File: src/rtl/fetch_stage.sv
// IF stage: owns the PC, drives the instruction ROM address, captures the fetched word into IF/ID.
// Latency: the word at imem_addr_o appears on if_id_* one cycle later; a redirect costs one bubble.
// Backpressure: stall_i holds PC and IF/ID; redirect_i overrides stall_i; no input-to-output comb path.
module fetch_stage #(
  parameter logic [31:0] RESET_PC  = 32'h0000_0000,
  parameter logic [31:0] NOP_INSTR = 32'h0000_0013
) (
  input  logic        clk,
  input  logic        rst_n,
  output logic [31:0] imem_addr_o,
  input  logic [31:0] imem_rdata_i,
  input  logic        stall_i,
  input  logic        redirect_i,
  input  logic [31:0] redirect_pc_i,
  output logic [31:0] if_id_pc_o,
  output logic [31:0] if_id_pc4_o,
  output logic [31:0] if_id_instr_o,
  output logic        if_id_valid_o,
  output logic        misalign_o,
  output logic [31:0] fetch_count_o
);

  logic [31:0] pc;
  logic [31:0] pc_plus4;

  // Sequential PC increment; wraps naturally at 2^32.
  assign pc_plus4    = pc + 32'd4;
  // The ROM is combinational-read, so the address is simply the current PC.
  assign imem_addr_o = pc;

  // PC, IF/ID register, misalign pulse and fetch counter; priority is reset > redirect > stall > advance.
  always_ff @(posedge clk) begin
    if (!rst_n) begin
      pc            <= RESET_PC;
      if_id_pc_o    <= 32'd0;
      if_id_pc4_o   <= 32'd0;
      if_id_instr_o <= NOP_INSTR;
      if_id_valid_o <= 1'b0;
      misalign_o    <= 1'b0;
      fetch_count_o <= 32'd0;
    end else if (redirect_i) begin
      // Target is word-aligned by dropping the low bits; a nonzero low pair is flagged for one cycle.
      pc            <= {redirect_pc_i[31:2], 2'b00};
      if_id_pc_o    <= 32'd0;
      if_id_pc4_o   <= 32'd0;
      if_id_instr_o <= NOP_INSTR;
      if_id_valid_o <= 1'b0;
      misalign_o    <= |redirect_pc_i[1:0];
    end else if (stall_i) begin
      // Hold everything; only the misalign pulse is cleared so it never lasts more than one cycle.
      misalign_o    <= 1'b0;
    end else begin
      pc            <= pc_plus4;
      if_id_pc_o    <= pc;
      if_id_pc4_o   <= pc_plus4;
      if_id_instr_o <= imem_rdata_i;
      if_id_valid_o <= 1'b1;
      misalign_o    <= 1'b0;
      fetch_count_o <= fetch_count_o + 32'd1;
    end
  end

endmodule

File: config.mk
export PLATFORM = ihp-sg13g2
export DESIGN_NAME = fetch_stage
export DESIGN_NICKNAME = d
export VERILOG_FILES = /design/src/rtl/fetch_stage.sv
export SDC_FILE = /design/constraint.sdc
export NUM_CORES = 1
export LEC_CHECK = 0
export ABC_AREA = 1
export BUFFER_PORTS_ARGS = -buffer_cell sg13g2_buf_2
export CORE_ASPECT_RATIO = 2
export CORE_MARGIN = 24
export CORE_UTILIZATION = 45
export DETAILED_ROUTE_END_ITERATION = 7
export PLACE_DENSITY_LB_ADDON = 0.2
export SYNTH_ARGS = -nofsm -noshare
export SYNTH_HDL_FRONTEND = slang
export SYNTH_SLANG_ARGS = --single-unit
export TNS_END_PERCENT = 10
File: constraint.sdc
create_clock -name clk -period 2.6 [get_ports clk]
set_clock_uncertainty 0.15 [all_clocks]
set_input_delay 0.13 -clock clk [delete_from_list [all_inputs] [get_ports clk]]
set_output_delay 0.13 -clock clk [all_outputs]
set_load 0.01 [all_outputs]
==> impl_metrics.tcl, run 1 <==
set metrics [dict create \
    highest_layer "Metal4" \
    placed_area_um2 16350 \
    initial_core_util 0.4629 \
    cts_tree "done" \
    place_congestion 0.5858 \
    fin_tns_setup_ps 0 \
    post-route-drc-count 0 \
    clock_latency_ps 370 \
    grt_pass1_wl_mm 50.96 \
    start_kind "register" \
    rsz0062_at_grt "true" \
    ys_warn_count 1 \
    antenna_found_initial 0 \
    crit_type "reg -> reg" \
    synth_xor_area_frac 0.02230 \
    utilization 0.6819 \
    crit_chain "nand3_1 -> nor3_2 -> nand4_1 -> buf_2 -> nor3_2 -> nand4_1 -> buf_2 -> nor3_2 -> nand4_1 -> buf_2 -> nor3_2 -> nand4_1 -> buf_2 -> nor3_2 -> nand3_1 -> nand2_2 -> nand3_1 -> a21oi_2" \
    fmax_mhz 403.0 \
    hold_viol_final 0 \
    crit_buf_inv 4 \
    port_buffers 223 \
    die_h_um 288.5 \
    min_period_over_period 0.9543 \
    cp_max_fo 5 \
    critical_path.most_common_cell "nor3_2" \
    dp_hpwl_mm 25.66 \
    timing.slew.headroom 0.8494 \
    drv_slew 0 \
    synthMuxAreaShare 0 \
    wl_metal2_mm 17.92 \
    synth_comb_area_leader "compound AO/OA/AOI/OAI gates" \
    synth-seq-cells 156 \
    wl_per_cell_um 25.61 \
    status "complete, but fails checks" \
    critPathCaptureType "register" \
    synth_compound_area_frac 0.1820 \
    syn_area_um2 13020 \
    htree_num_levels 5 \
    nWellTaps 0 \
    period_minus_slack_ps 2481 \
    wl_metal3_mm 15.64 \
    grt_max_degree 17 \
    grt-ovfl-total 0 \
    dr.pass1.iters 4 \
    clockBufferDepth 3 \
    crit_family "simple AND/OR/NAND/NOR gates" \
    whs_ps 142.0 \
    worstMarginPinSlew_ps 377.7 \
    drive_above_1_share 0.2198 \
    nets 1408 \
    synthDistinctLibCells 27 \
    dieArea_um2 48550 \
    syn2layout_area_growth_pct 47.30 \
    violations "fanout limit" \
    drtAntennaViolNets 0 \
    antennaDiodeCount 0 \
    fin_area_um2 19180 \
    seq_area_frac_synth 0.5871 \
    drt-initial-drc-count 297 \
    synth_cells 800 \
    cpPeakStageDelay_ps 200 \
    avgViaCountPerCell 5.223 \
    finalWirelength_mm 34.37 \
    ir_drop_mv 13.32 \
    hold_path_class "reg -> reg" \
    core_area_um2 28120 \
    cts_root_buf "buf_8" \
    cts_buffers 49 \
    grt_usage 0.09375 \
    grt_pass1_vias 7070 \
    arrival_ps 2570 \
    setup_viol 0 \
    clk_pin_slew_ps 30 \
    fp-row-count 62 \
    wl_metal4_um 805 \
    io_pins 230 \
    cts.sinks 156 \
    vias 7009 \
    synth.avg_cell_area_um2 16.27 \
    required_ps 2690 \
    drv_fanout 1 \
    drv_cap 0 \
    synth-simple-area-share 0.1250 \
    pwr_density_cell_nw_per_um2 336.3 \
    crit_slowest_cell "dfrbpq_2" \
    total_leakage_power_uw 0.6947 \
    die_w_um 168.3 \
]
[worst reg2reg max path: stages (launching register included)]
cell,delay [ps]
dfrbpq_2,200
nand3_1,130
nor3_2,100
nand4_1,100
buf_2,110
nor3_2,110
nand4_1,120
buf_2,110
nor3_2,80
nand4_1,90
buf_2,110
nor3_2,120
nand4_1,110
buf_2,110
nor3_2,170
nand3_1,180
nand2_2,70
nand3_1,90
a21oi_2,80
[sequential cells by signal, indices dropped and copies added (netlist names)]
| name | cells |
|---|---|
| imem_addr_o | 30 |
| if_id_instr_o | 32 |
| if_id_pc_o | 30 |
| fetch_count_o | 32 |
| if_id_pc4_o | 30 |
| if_id_valid_o | 1 |
| misalign_o | 1 |
[final timing paths]
| check | start | endpoint | slack, ps | cells after the start |
|---|---|---|---|---|
| worst max-delay path | imem_addr_o[3] | imem_addr_o[30] | 120 | 18 |
| worst min-delay path | if_id_pc_o[22] | if_id_pc_o[22] | 140 | 2 |
| worst max register to register | imem_addr_o[3] | imem_addr_o[30] | 120 | 18 |
| worst min register to register | if_id_pc_o[22] | if_id_pc_o[22] | 140 | 2 |
[kinds of logic after synthesis]
kind of cell           after synthesis
buffers and inverters              178
XOR/XNOR                            20
other                                2
AO/OA/AOI/OAI                      253
flip-flops                         156
AND/OR/NAND/NOR                    191
[metrics by stage]
stage,cells,setup WS (ps),total power (µW)
after detailed placement,1204,-164.2,3738
after global routing,1342,-92.28,6647
after CTS,1334,22.76,6469
final,1342,118.8,6449
after global placement,1204,-68.11,3733
after floorplan,960,-7.718,3574
[where the power goes]
group | internal, µW | switching (µW) | total [µW]
Sequential | 3340 | 39.7 | 3380
Combinational | 178 | 226 | 405
Clock | 1830 | 833 | 2660
Total | 5350 | 1100 | 6450
[metal layers]
layer / vias to the layer above / track usage
Metal2: 3176 / 0.2320
Metal3: 118 / 0.1508
Metal5: - / 0
Metal1: 3715 / -
Metal4: 0 / 0
[area by class of cell]
cell class | count | area (µm²)
Clock buffer | 49 | 1504
Multi-Input combinational cell | 464 | 4316
Timing Repair Buffer | 383 | 3839
Tie cell | 162 | 1176
Inverter | 124 | 675.0
Sequential cell | 156 | 7644
Clock inverter | 4 | 21.77
Fill cell | 1367 | 8947
[repair_timing]
| item | 4_1_cts | 5_1_grt |
|---|---|---|
| pin swaps | 5 | 7 |
| gates resized for setup | 0 | 6 |
| setup endpoints to repair | 8 | 12 |
| hold buffers | 71 | 0 |
| setup buffers | 6 | 8 |
| hold endpoints to repair | 70 | 0 |
[cells in the mapped netlist, drive strengths merged]
cell type,count,area (µm²)
a21oi,126,1154
a221oi,2,29.03
a22oi,29,314.6
and2,7,63.50
and3,2,25.40
buf,54,399.2
dfrbpq,156,7642
inv,124,675.0
nand2,58,431.8
nand2b,4,36.29
nand3,17,154.2
nand3b,1,12.70
nand4,11,119.8
nor2,47,344.7
nor2b,3,27.22
nor3,39,390.1
nor4,2,21.77
o21ai,96,870.9
tiehi,1,7.258
tielo,1,7.258
xnor2,18,261.3
xor2,2,29.03
[layout by cell type, fill, tap and decap left out]
cell type	netlist	routed
buf_2	0	229
tiehi	1	156
dfrbpq_1	156	155
inv_1	124	128
a21oi_1	124	124
o21ai_1	96	96
buf_1	53	83
dlygate4sd3_1	0	71
nand2_1	55	54
nor2_1	46	44
nor3_1	34	33
buf_8	0	33
a22oi_1	29	29
xnor2_1	18	18
nand3_1	17	17
buf_16	0	16
nand4_1	11	11
and2_1	7	7
nor3_2	5	6
tielo	1	6
nand2b_1	4	4
nand2_2	3	4
nor2_2	1	3
nor2b_1	3	3
and3_1	2	2
a221oi_1	2	2
a21oi_2	2	2
xor2_1	2	2
nor4_2	0	1
nand3b_1	1	1
nor4_1	2	1
dfrbpq_2	0	1
No activity file was read; power rests on OpenSTA's default activity.
==> run 2, diff against run 1 <==
--- a/config.mk
+++ b/config.mk
@@ -6,7 +6,7 @@
 export NUM_CORES = 1
 export LEC_CHECK = 0
 export ABC_AREA = 1
-export BUFFER_PORTS_ARGS = -buffer_cell sg13g2_buf_2
+export BUFFER_PORTS_ARGS = -buffer_cell sg13g2_buf_4
 export CORE_ASPECT_RATIO = 2
 export CORE_MARGIN = 24
 export CORE_UTILIZATION = 45
==> run 2 against run 1 <==
Effect of this change:
- the run still ends with fanout limit unresolved
- register-to-register slack lost 40 ps
- die area is the same
- wire length grew 1.3%
- critical path depth is the same
- sequential cell count is the same
- sequential power is essentially flat
- critical endpoint is now imem_addr_o[31]
- clock-buffer cell count is the same
- clock power is essentially flat
- combinational power grew 14%
- cell count shrank 0.37%
- final area grew 6.0%
==> impl_metrics.tcl, run 2 (same netlist as run 1, synthesis figures left out) <==
set metrics [dict create \
    cp_max_fo 6 \
    cts.sinks 156 \
    cts_root_buf "buf_8" \
    post-route-drc-count 0 \
    grt.busiest_layer "Metal2" \
    finalWirelength_mm 34.81 \
    drv_slew 0 \
    cts_buffers 49 \
    core_area_um2 28120 \
    crit_type "reg -> reg" \
    holdPathStages 2 \
    grt_pass1_vias 7072 \
    min_to "if_id_instr_o[17]" \
    dp_hpwl_mm 25.93 \
    metal3_usage 0.1501 \
    worstRegToRegCells 18 \
    fmax_mhz 396.0 \
    placed_area_um2 17580 \
    arrival_ps 2620 \
    dieArea_um2 48550 \
    pwr_density_cell_nw_per_um2 320.0 \
    fp-row-count 62 \
    wl_per_cell_um 26.03 \
    min_period_over_period 0.9712 \
    crit_chain "nand3_1 -> nor3_2 -> nand4_1 -> buf_4 -> nor3_2 -> nand4_1 -> buf_2 -> nor3_2 -> nand4_1 -> nor3_2 -> nand4_1 -> nor3_2 -> buf_8 -> nand3_1 -> nand2_1 -> nand2_2 -> nand2_2 -> a21oi_2" \
    period_minus_slack_ps 2525 \
    required_ps 2700 \
    drv_cap 0 \
    cts_tree "done" \
    setup_viol 0 \
    ir_drop_mv 6.375 \
    grt-ovfl-total 0 \
    reg2reg_from "imem_addr_o[3]" \
    fillers 1275 \
    timing.slew.headroom 0.8389 \
    die_h_um 288.5 \
    nets 1403 \
    start_kind "register" \
    grt_pass1_wl_mm 51.91 \
    crit_buf_inv 3 \
    fin_cells 1337 \
    rsz0062_at_grt "true" \
    place_inst 1206 \
    layout_common_cells "buf_4 (224), tiehi (156), dfrbpq_1 (155)" \
    largestRegisters "fetch_count_o: 32 flops, if_id_instr_o: 32 flops" \
    power_uw 6506 \
    status "complete, but fails checks" \
    antennaDiodeCount 0 \
    violations "fanout limit" \
    clock_latency_ps 370 \
    critPathCaptureType "register" \
    drv_fanout 1 \
    vias 6972 \
    drt-initial-drc-count 269 \
    metal2_usage 0.2410 \
    port_buffers 223 \
    worstMarginPinSlew_ps 403.8 \
    min_from "if_id_instr_o[17]" \
    grt_max_degree 17 \
    hold_path_class "reg -> reg" \
    drive_above_1_share 0.2169 \
    cpPeakStageDelay_ps 220 \
    total_leakage_power_uw 0.6547 \
    grt_usage 0.09584 \
    dr.pass1.iters 4 \
    fin_area_um2 20330 \
    initial_core_util 0.4629 \
    path_depth 18 \
    htree_num_levels 5 \
    gr-usage-metal4 0.001449 \
    clockBufferDepth 3 \
    io_pins 230 \
    r2r_end "imem_addr_o[31]" \
    nWellTaps 0 \
    dp_worst_setup_slack_ps -144.0 \
    setup_slack_ps 74.92 \
    crit_slowest_cell "nand4_1" \
    place_congestion 0.5843 \
    clk_pin_slew_ps 30 \
    whs_ps 140.7 \
    hold_viol_final 0 \
    syn2layout_area_growth_pct 56.18 \
    drtAntennaViolNets 0 \
    antenna_found_initial 0 \
    layout_commonest_cell "buf_4" \
    critical_path.most_common_cell "nor3_2" \
    ff2ff_setup_slack_ps 70 \
    die_w_um 168.3 \
    crit_family "simple AND/OR/NAND/NOR gates" \
    avgViaCountPerCell 5.215 \
]
## run 2: cell types whose count changed in the layout (fill, tap and decap cells not counted), moves of 2 or more
| cell | delta |
|---|---|
| buf_2 | -227 |
| buf_4 | +224 |
| dlygate4sd3_1 | -3 |
| nor2_1 | +2 |
| nor2_2 | -2 |
## run 2: cell type report
| class | instances | area, µm² | share of cell area |
|---|---|---|---|
| tie cells | 162 | 1176 | 0.05783 |
| clock inverters | 4 | 21.77 | 0.001071 |
| repair buffers | 378 | 5006 | 0.2462 |
| clock buffers | 49 | 1504 | 0.07398 |
| multi-input cells | 464 | 4306 | 0.2118 |
| inverters | 124 | 675.0 | 0.03320 |
| flip-flops and latches | 156 | 7644 | 0.3760 |
## run 2: worst reg2reg max path, stage by stage (launching register included)
cell	delay [ps]
dfrbpq_2	200
nand3_1	150
nor3_2	130
nand4_1	130
buf_4	110
nor3_2	90
nand4_1	110
buf_2	110
nor3_2	80
nand4_1	160
nor3_2	160
nand4_1	220
nor3_2	130
buf_8	110
nand3_1	120
nand2_1	80
nand2_2	70
nand2_2	40
a21oi_2	50
## run 2: where the power goes
part | switching (µW) | internal (µW)
Clock | 829 | 1830
Sequential | 42.6 | 3340
Combinational | 231 | 232
Total | 1100 | 5400
## run 2: how the worst max path moves through the flow
| stage | startpoint | slack, ps | to |
|---|---|---|---|
| CTS | imem_addr_o[3] | 20 | imem_addr_o[30] |
| finish | imem_addr_o[3] | 70 | imem_addr_o[31] |
| global placement | imem_addr_o[3] | -70 | imem_addr_o[30] |
| global route | imem_addr_o[3] | -120 | imem_addr_o[31] |
| floorplan | imem_addr_o[2] | -8 | imem_addr_o[30] |
| detailed placement | imem_addr_o[3] | -140 | imem_addr_o[30] |
## run 2: routing by layer
metal   wire length, µm  vias to the layer above
Metal5                0                        -
Metal4              884                        0
Metal3            15820                      124
Metal2            18100                     3137
Metal1                -                     3711
## run 2: what timing repair did
item / 4_1_cts / 5_1_grt
pin swaps: 1 / 6
gates resized for setup: 0 / 3
endpoints found under the hold margin: 69 / 0
endpoints found under the setup margin: 8 / 12
setup buffers: 3 / 7
hold buffers: 68 / 0
## run 2: metrics by stage
step	utilization	TNS [ps]
3_3_place_gp	0.6250	-171.2
3_5_place_dp	0.6250	-696.0
4_1_cts	0.7204	0
2_1_floorplan	-	-7.718
5_1_grt	0.7230	-621.2
6_report	0.7230	0
==> run 3, diff against run 2 <==
==> constraint.sdc (replaced) <==
create_clock -name clk -period 2.25 [get_ports clk]
set_clock_uncertainty 0.15 [all_clocks]
set_input_delay 0.1125 -clock clk [delete_from_list [all_inputs] [get_ports clk]]
set_output_delay 0.1125 -clock clk [all_outputs]
set_load 0.01 [all_outputs]
==> run 3 against run 2 <==
Effect of this change:
- the flow finishes with violations (fanout limit, setup timing)
- critical path depth unchanged
- combinational power increased by 18%
- highest routed layer unchanged
- final area increased by 1.2%
- cell count increased by 2.3%
- non-clock buffer count increased by 31
- die area unchanged
- worst setup slack got worse by 120 ps
- clock-buffer cell count unchanged
- sequential cell count unchanged
- wire length increased by 1.6%
- largest cell class unchanged
- core utilization increased by 0.83 points
- maximum frequency increased by 9.8%
==> impl_metrics.tcl, run 3 (same netlist as run 1, synthesis figures left out) <==
set metrics [dict create \
    status "complete, but fails checks" \
    violations "fanout limit, setup timing" \
    setup_slack_ps -49.13 \
    hold_path_class "in -> reg" \
    clk_pin_slew_ps 30 \
    hold_viol_final 0 \
    critPathCaptureType "register" \
    grt_max_degree 17 \
    crit_slowest_cell "dfrbpq_1" \
    dp_worst_setup_slack_ps -86.68 \
    crit_type "reg -> reg" \
    whs_ps 142.9 \
    timing.slew.headroom 0.8466 \
    vias 7161 \
    worstMarginPinSlew_ps 384.7 \
    start_kind "register" \
    critical_path.most_common_cell "nor3_2" \
    arrival_ps 2390 \
    dieArea_um2 48550 \
    initial_core_util 0.4629 \
    layout_common_cells "buf_4 (223), tiehi (156), dfrbpq_1 (155)" \
    antenna_found_initial 0 \
    avgViaCountPerCell 5.235 \
    period_minus_slack_ps 2299 \
    fin_tns_setup_ps -173.4 \
    syn2layout_area_growth_pct 57.98 \
    dr.pass1.iters 4 \
    fmax_mhz 434.9 \
    die_w_um 168.3 \
    fp-row-count 62 \
    cts_root_buf "buf_8" \
    finalWirelength_mm 35.37 \
    grt-ovfl-total 0 \
    min_period_over_period 1.022 \
    drive_above_1_share 0.2156 \
    total_leakage_power_uw 0.6483 \
    post-route-drc-count 0 \
    drtAntennaViolNets 0 \
    dp_hpwl_mm 26.53 \
    ir_drop_mv 7.676 \
    crit_chain "nand3_1 -> nor3_2 -> nand4_1 -> buf_2 -> nor3_2 -> nand4_1 -> buf_2 -> nor3_2 -> nand4_1 -> nor3_2 -> nand4_1 -> nor3_2 -> buf_2 -> nand3_1 -> nand2_1 -> nand2_2 -> nand2_2 -> a21oi_2" \
    drv_cap 0 \
    clock_latency_ps 370 \
    place_inst 1245 \
    required_ps 2340 \
    cts_buffers 49 \
    drt-initial-drc-count 316 \
    grt_usage 0.09770 \
    drv_fanout 1 \
    core_area_um2 28120 \
    drv_slew 0 \
    layout_commonest_cell "buf_4" \
    htree_num_levels 5 \
    placed_area_um2 17860 \
    cts.sinks 156 \
    die_h_um 288.5 \
    pwr_density_cell_nw_per_um2 365.4 \
    cts_tree "done" \
    grt_pass1_wl_mm 53.49 \
    place_congestion 0.5835 \
    setup_viol 5 \
    fin_cells 1368 \
    nets 1434 \
    cp_max_fo 3 \
    nWellTaps 0 \
    port_buffers 223 \
    antennaDiodeCount 0 \
    clockBufferDepth 3 \
    fin_area_um2 20570 \
    rsz0062_at_grt "true" \
    io_pins 230 \
    grt_pass1_vias 7295 \
    largestRegisters "fetch_count_o: 32 flops, if_id_instr_o: 32 flops" \
    wl_per_cell_um 25.85 \
    cpPeakStageDelay_ps 180 \
]
[run 3: changes by cell type in the layout (fill, tap and decap cells not counted), moves of 2 or more]
cell / previous run / this run
buf_1: 83 / 114
buf_2: 2 / 4
nor2_1: 46 / 44
nor2_2: 1 / 3
[run 3: report_power, final]
part	switching (µW)	internal [µW]
sequential	46.1	3860
combinational	276	269
clock	949	2110
total	1270	6240
[run 3: timing repair]
action	CTS	global route
hold buffers	68	0
gates cloned	0	0
endpoints found under the hold margin	75	0
pin swaps	1	0
setup endpoints to repair	11	24
setup buffers	1	1
resized for setup	1	8
[run 3: area by class of cell]
class / count / area (µm²)
Fill cell: 1252 / 7557
Inverter: 124 / 675.0
Clock buffer: 49 / 1504
Timing Repair Buffer: 409 / 5211
Clock inverter: 4 / 21.77
Sequential cell: 156 / 7644
Multi-Input combinational cell: 464 / 4335
Tie cell: 162 / 1176
[run 3: final timing paths]
check | slack [ps] | endpoint | depth (start not counted) | from
max | -50 | imem_addr_o[31] | 18 | imem_addr_o[4]
min | 140 | if_id_instr_o[16] | 4 | imem_rdata_i[16]
max reg2reg | -50 | imem_addr_o[31] | 18 | imem_addr_o[4]
min reg2reg | 150 | if_id_pc_o[6] | 2 | if_id_pc_o[6]
[run 3: stage by stage]
step / util / total power [µW]
finish: 0.7313 / 7516
global route: 0.7313 / 7732
CTS: 0.7295 / 7525
detailed placement: 0.6352 / 4391
global placement: 0.6352 / 4383
floorplan: - / 4130
[run 3: critical path: cells and delay by family (launching register included)]
family,cells,cell delay (ps)
AND/OR/NAND/NOR,14,1450
buffers and inverters,3,340
flip-flops,1,180
AO/OA/AOI/OAI,1,50
[run 3: routing by layer]
| metal | track usage | vias to the layer above | wire length (µm) |
|---|---|---|---|
| Metal4 | 0 | 0 | 600 |
| Metal5 | 0 | - | 0 |
| Metal2 | 0.2490 | 3274 | 18900 |
| Metal1 | - | 3771 | - |
| Metal3 | 0.1515 | 116 | 15870 |
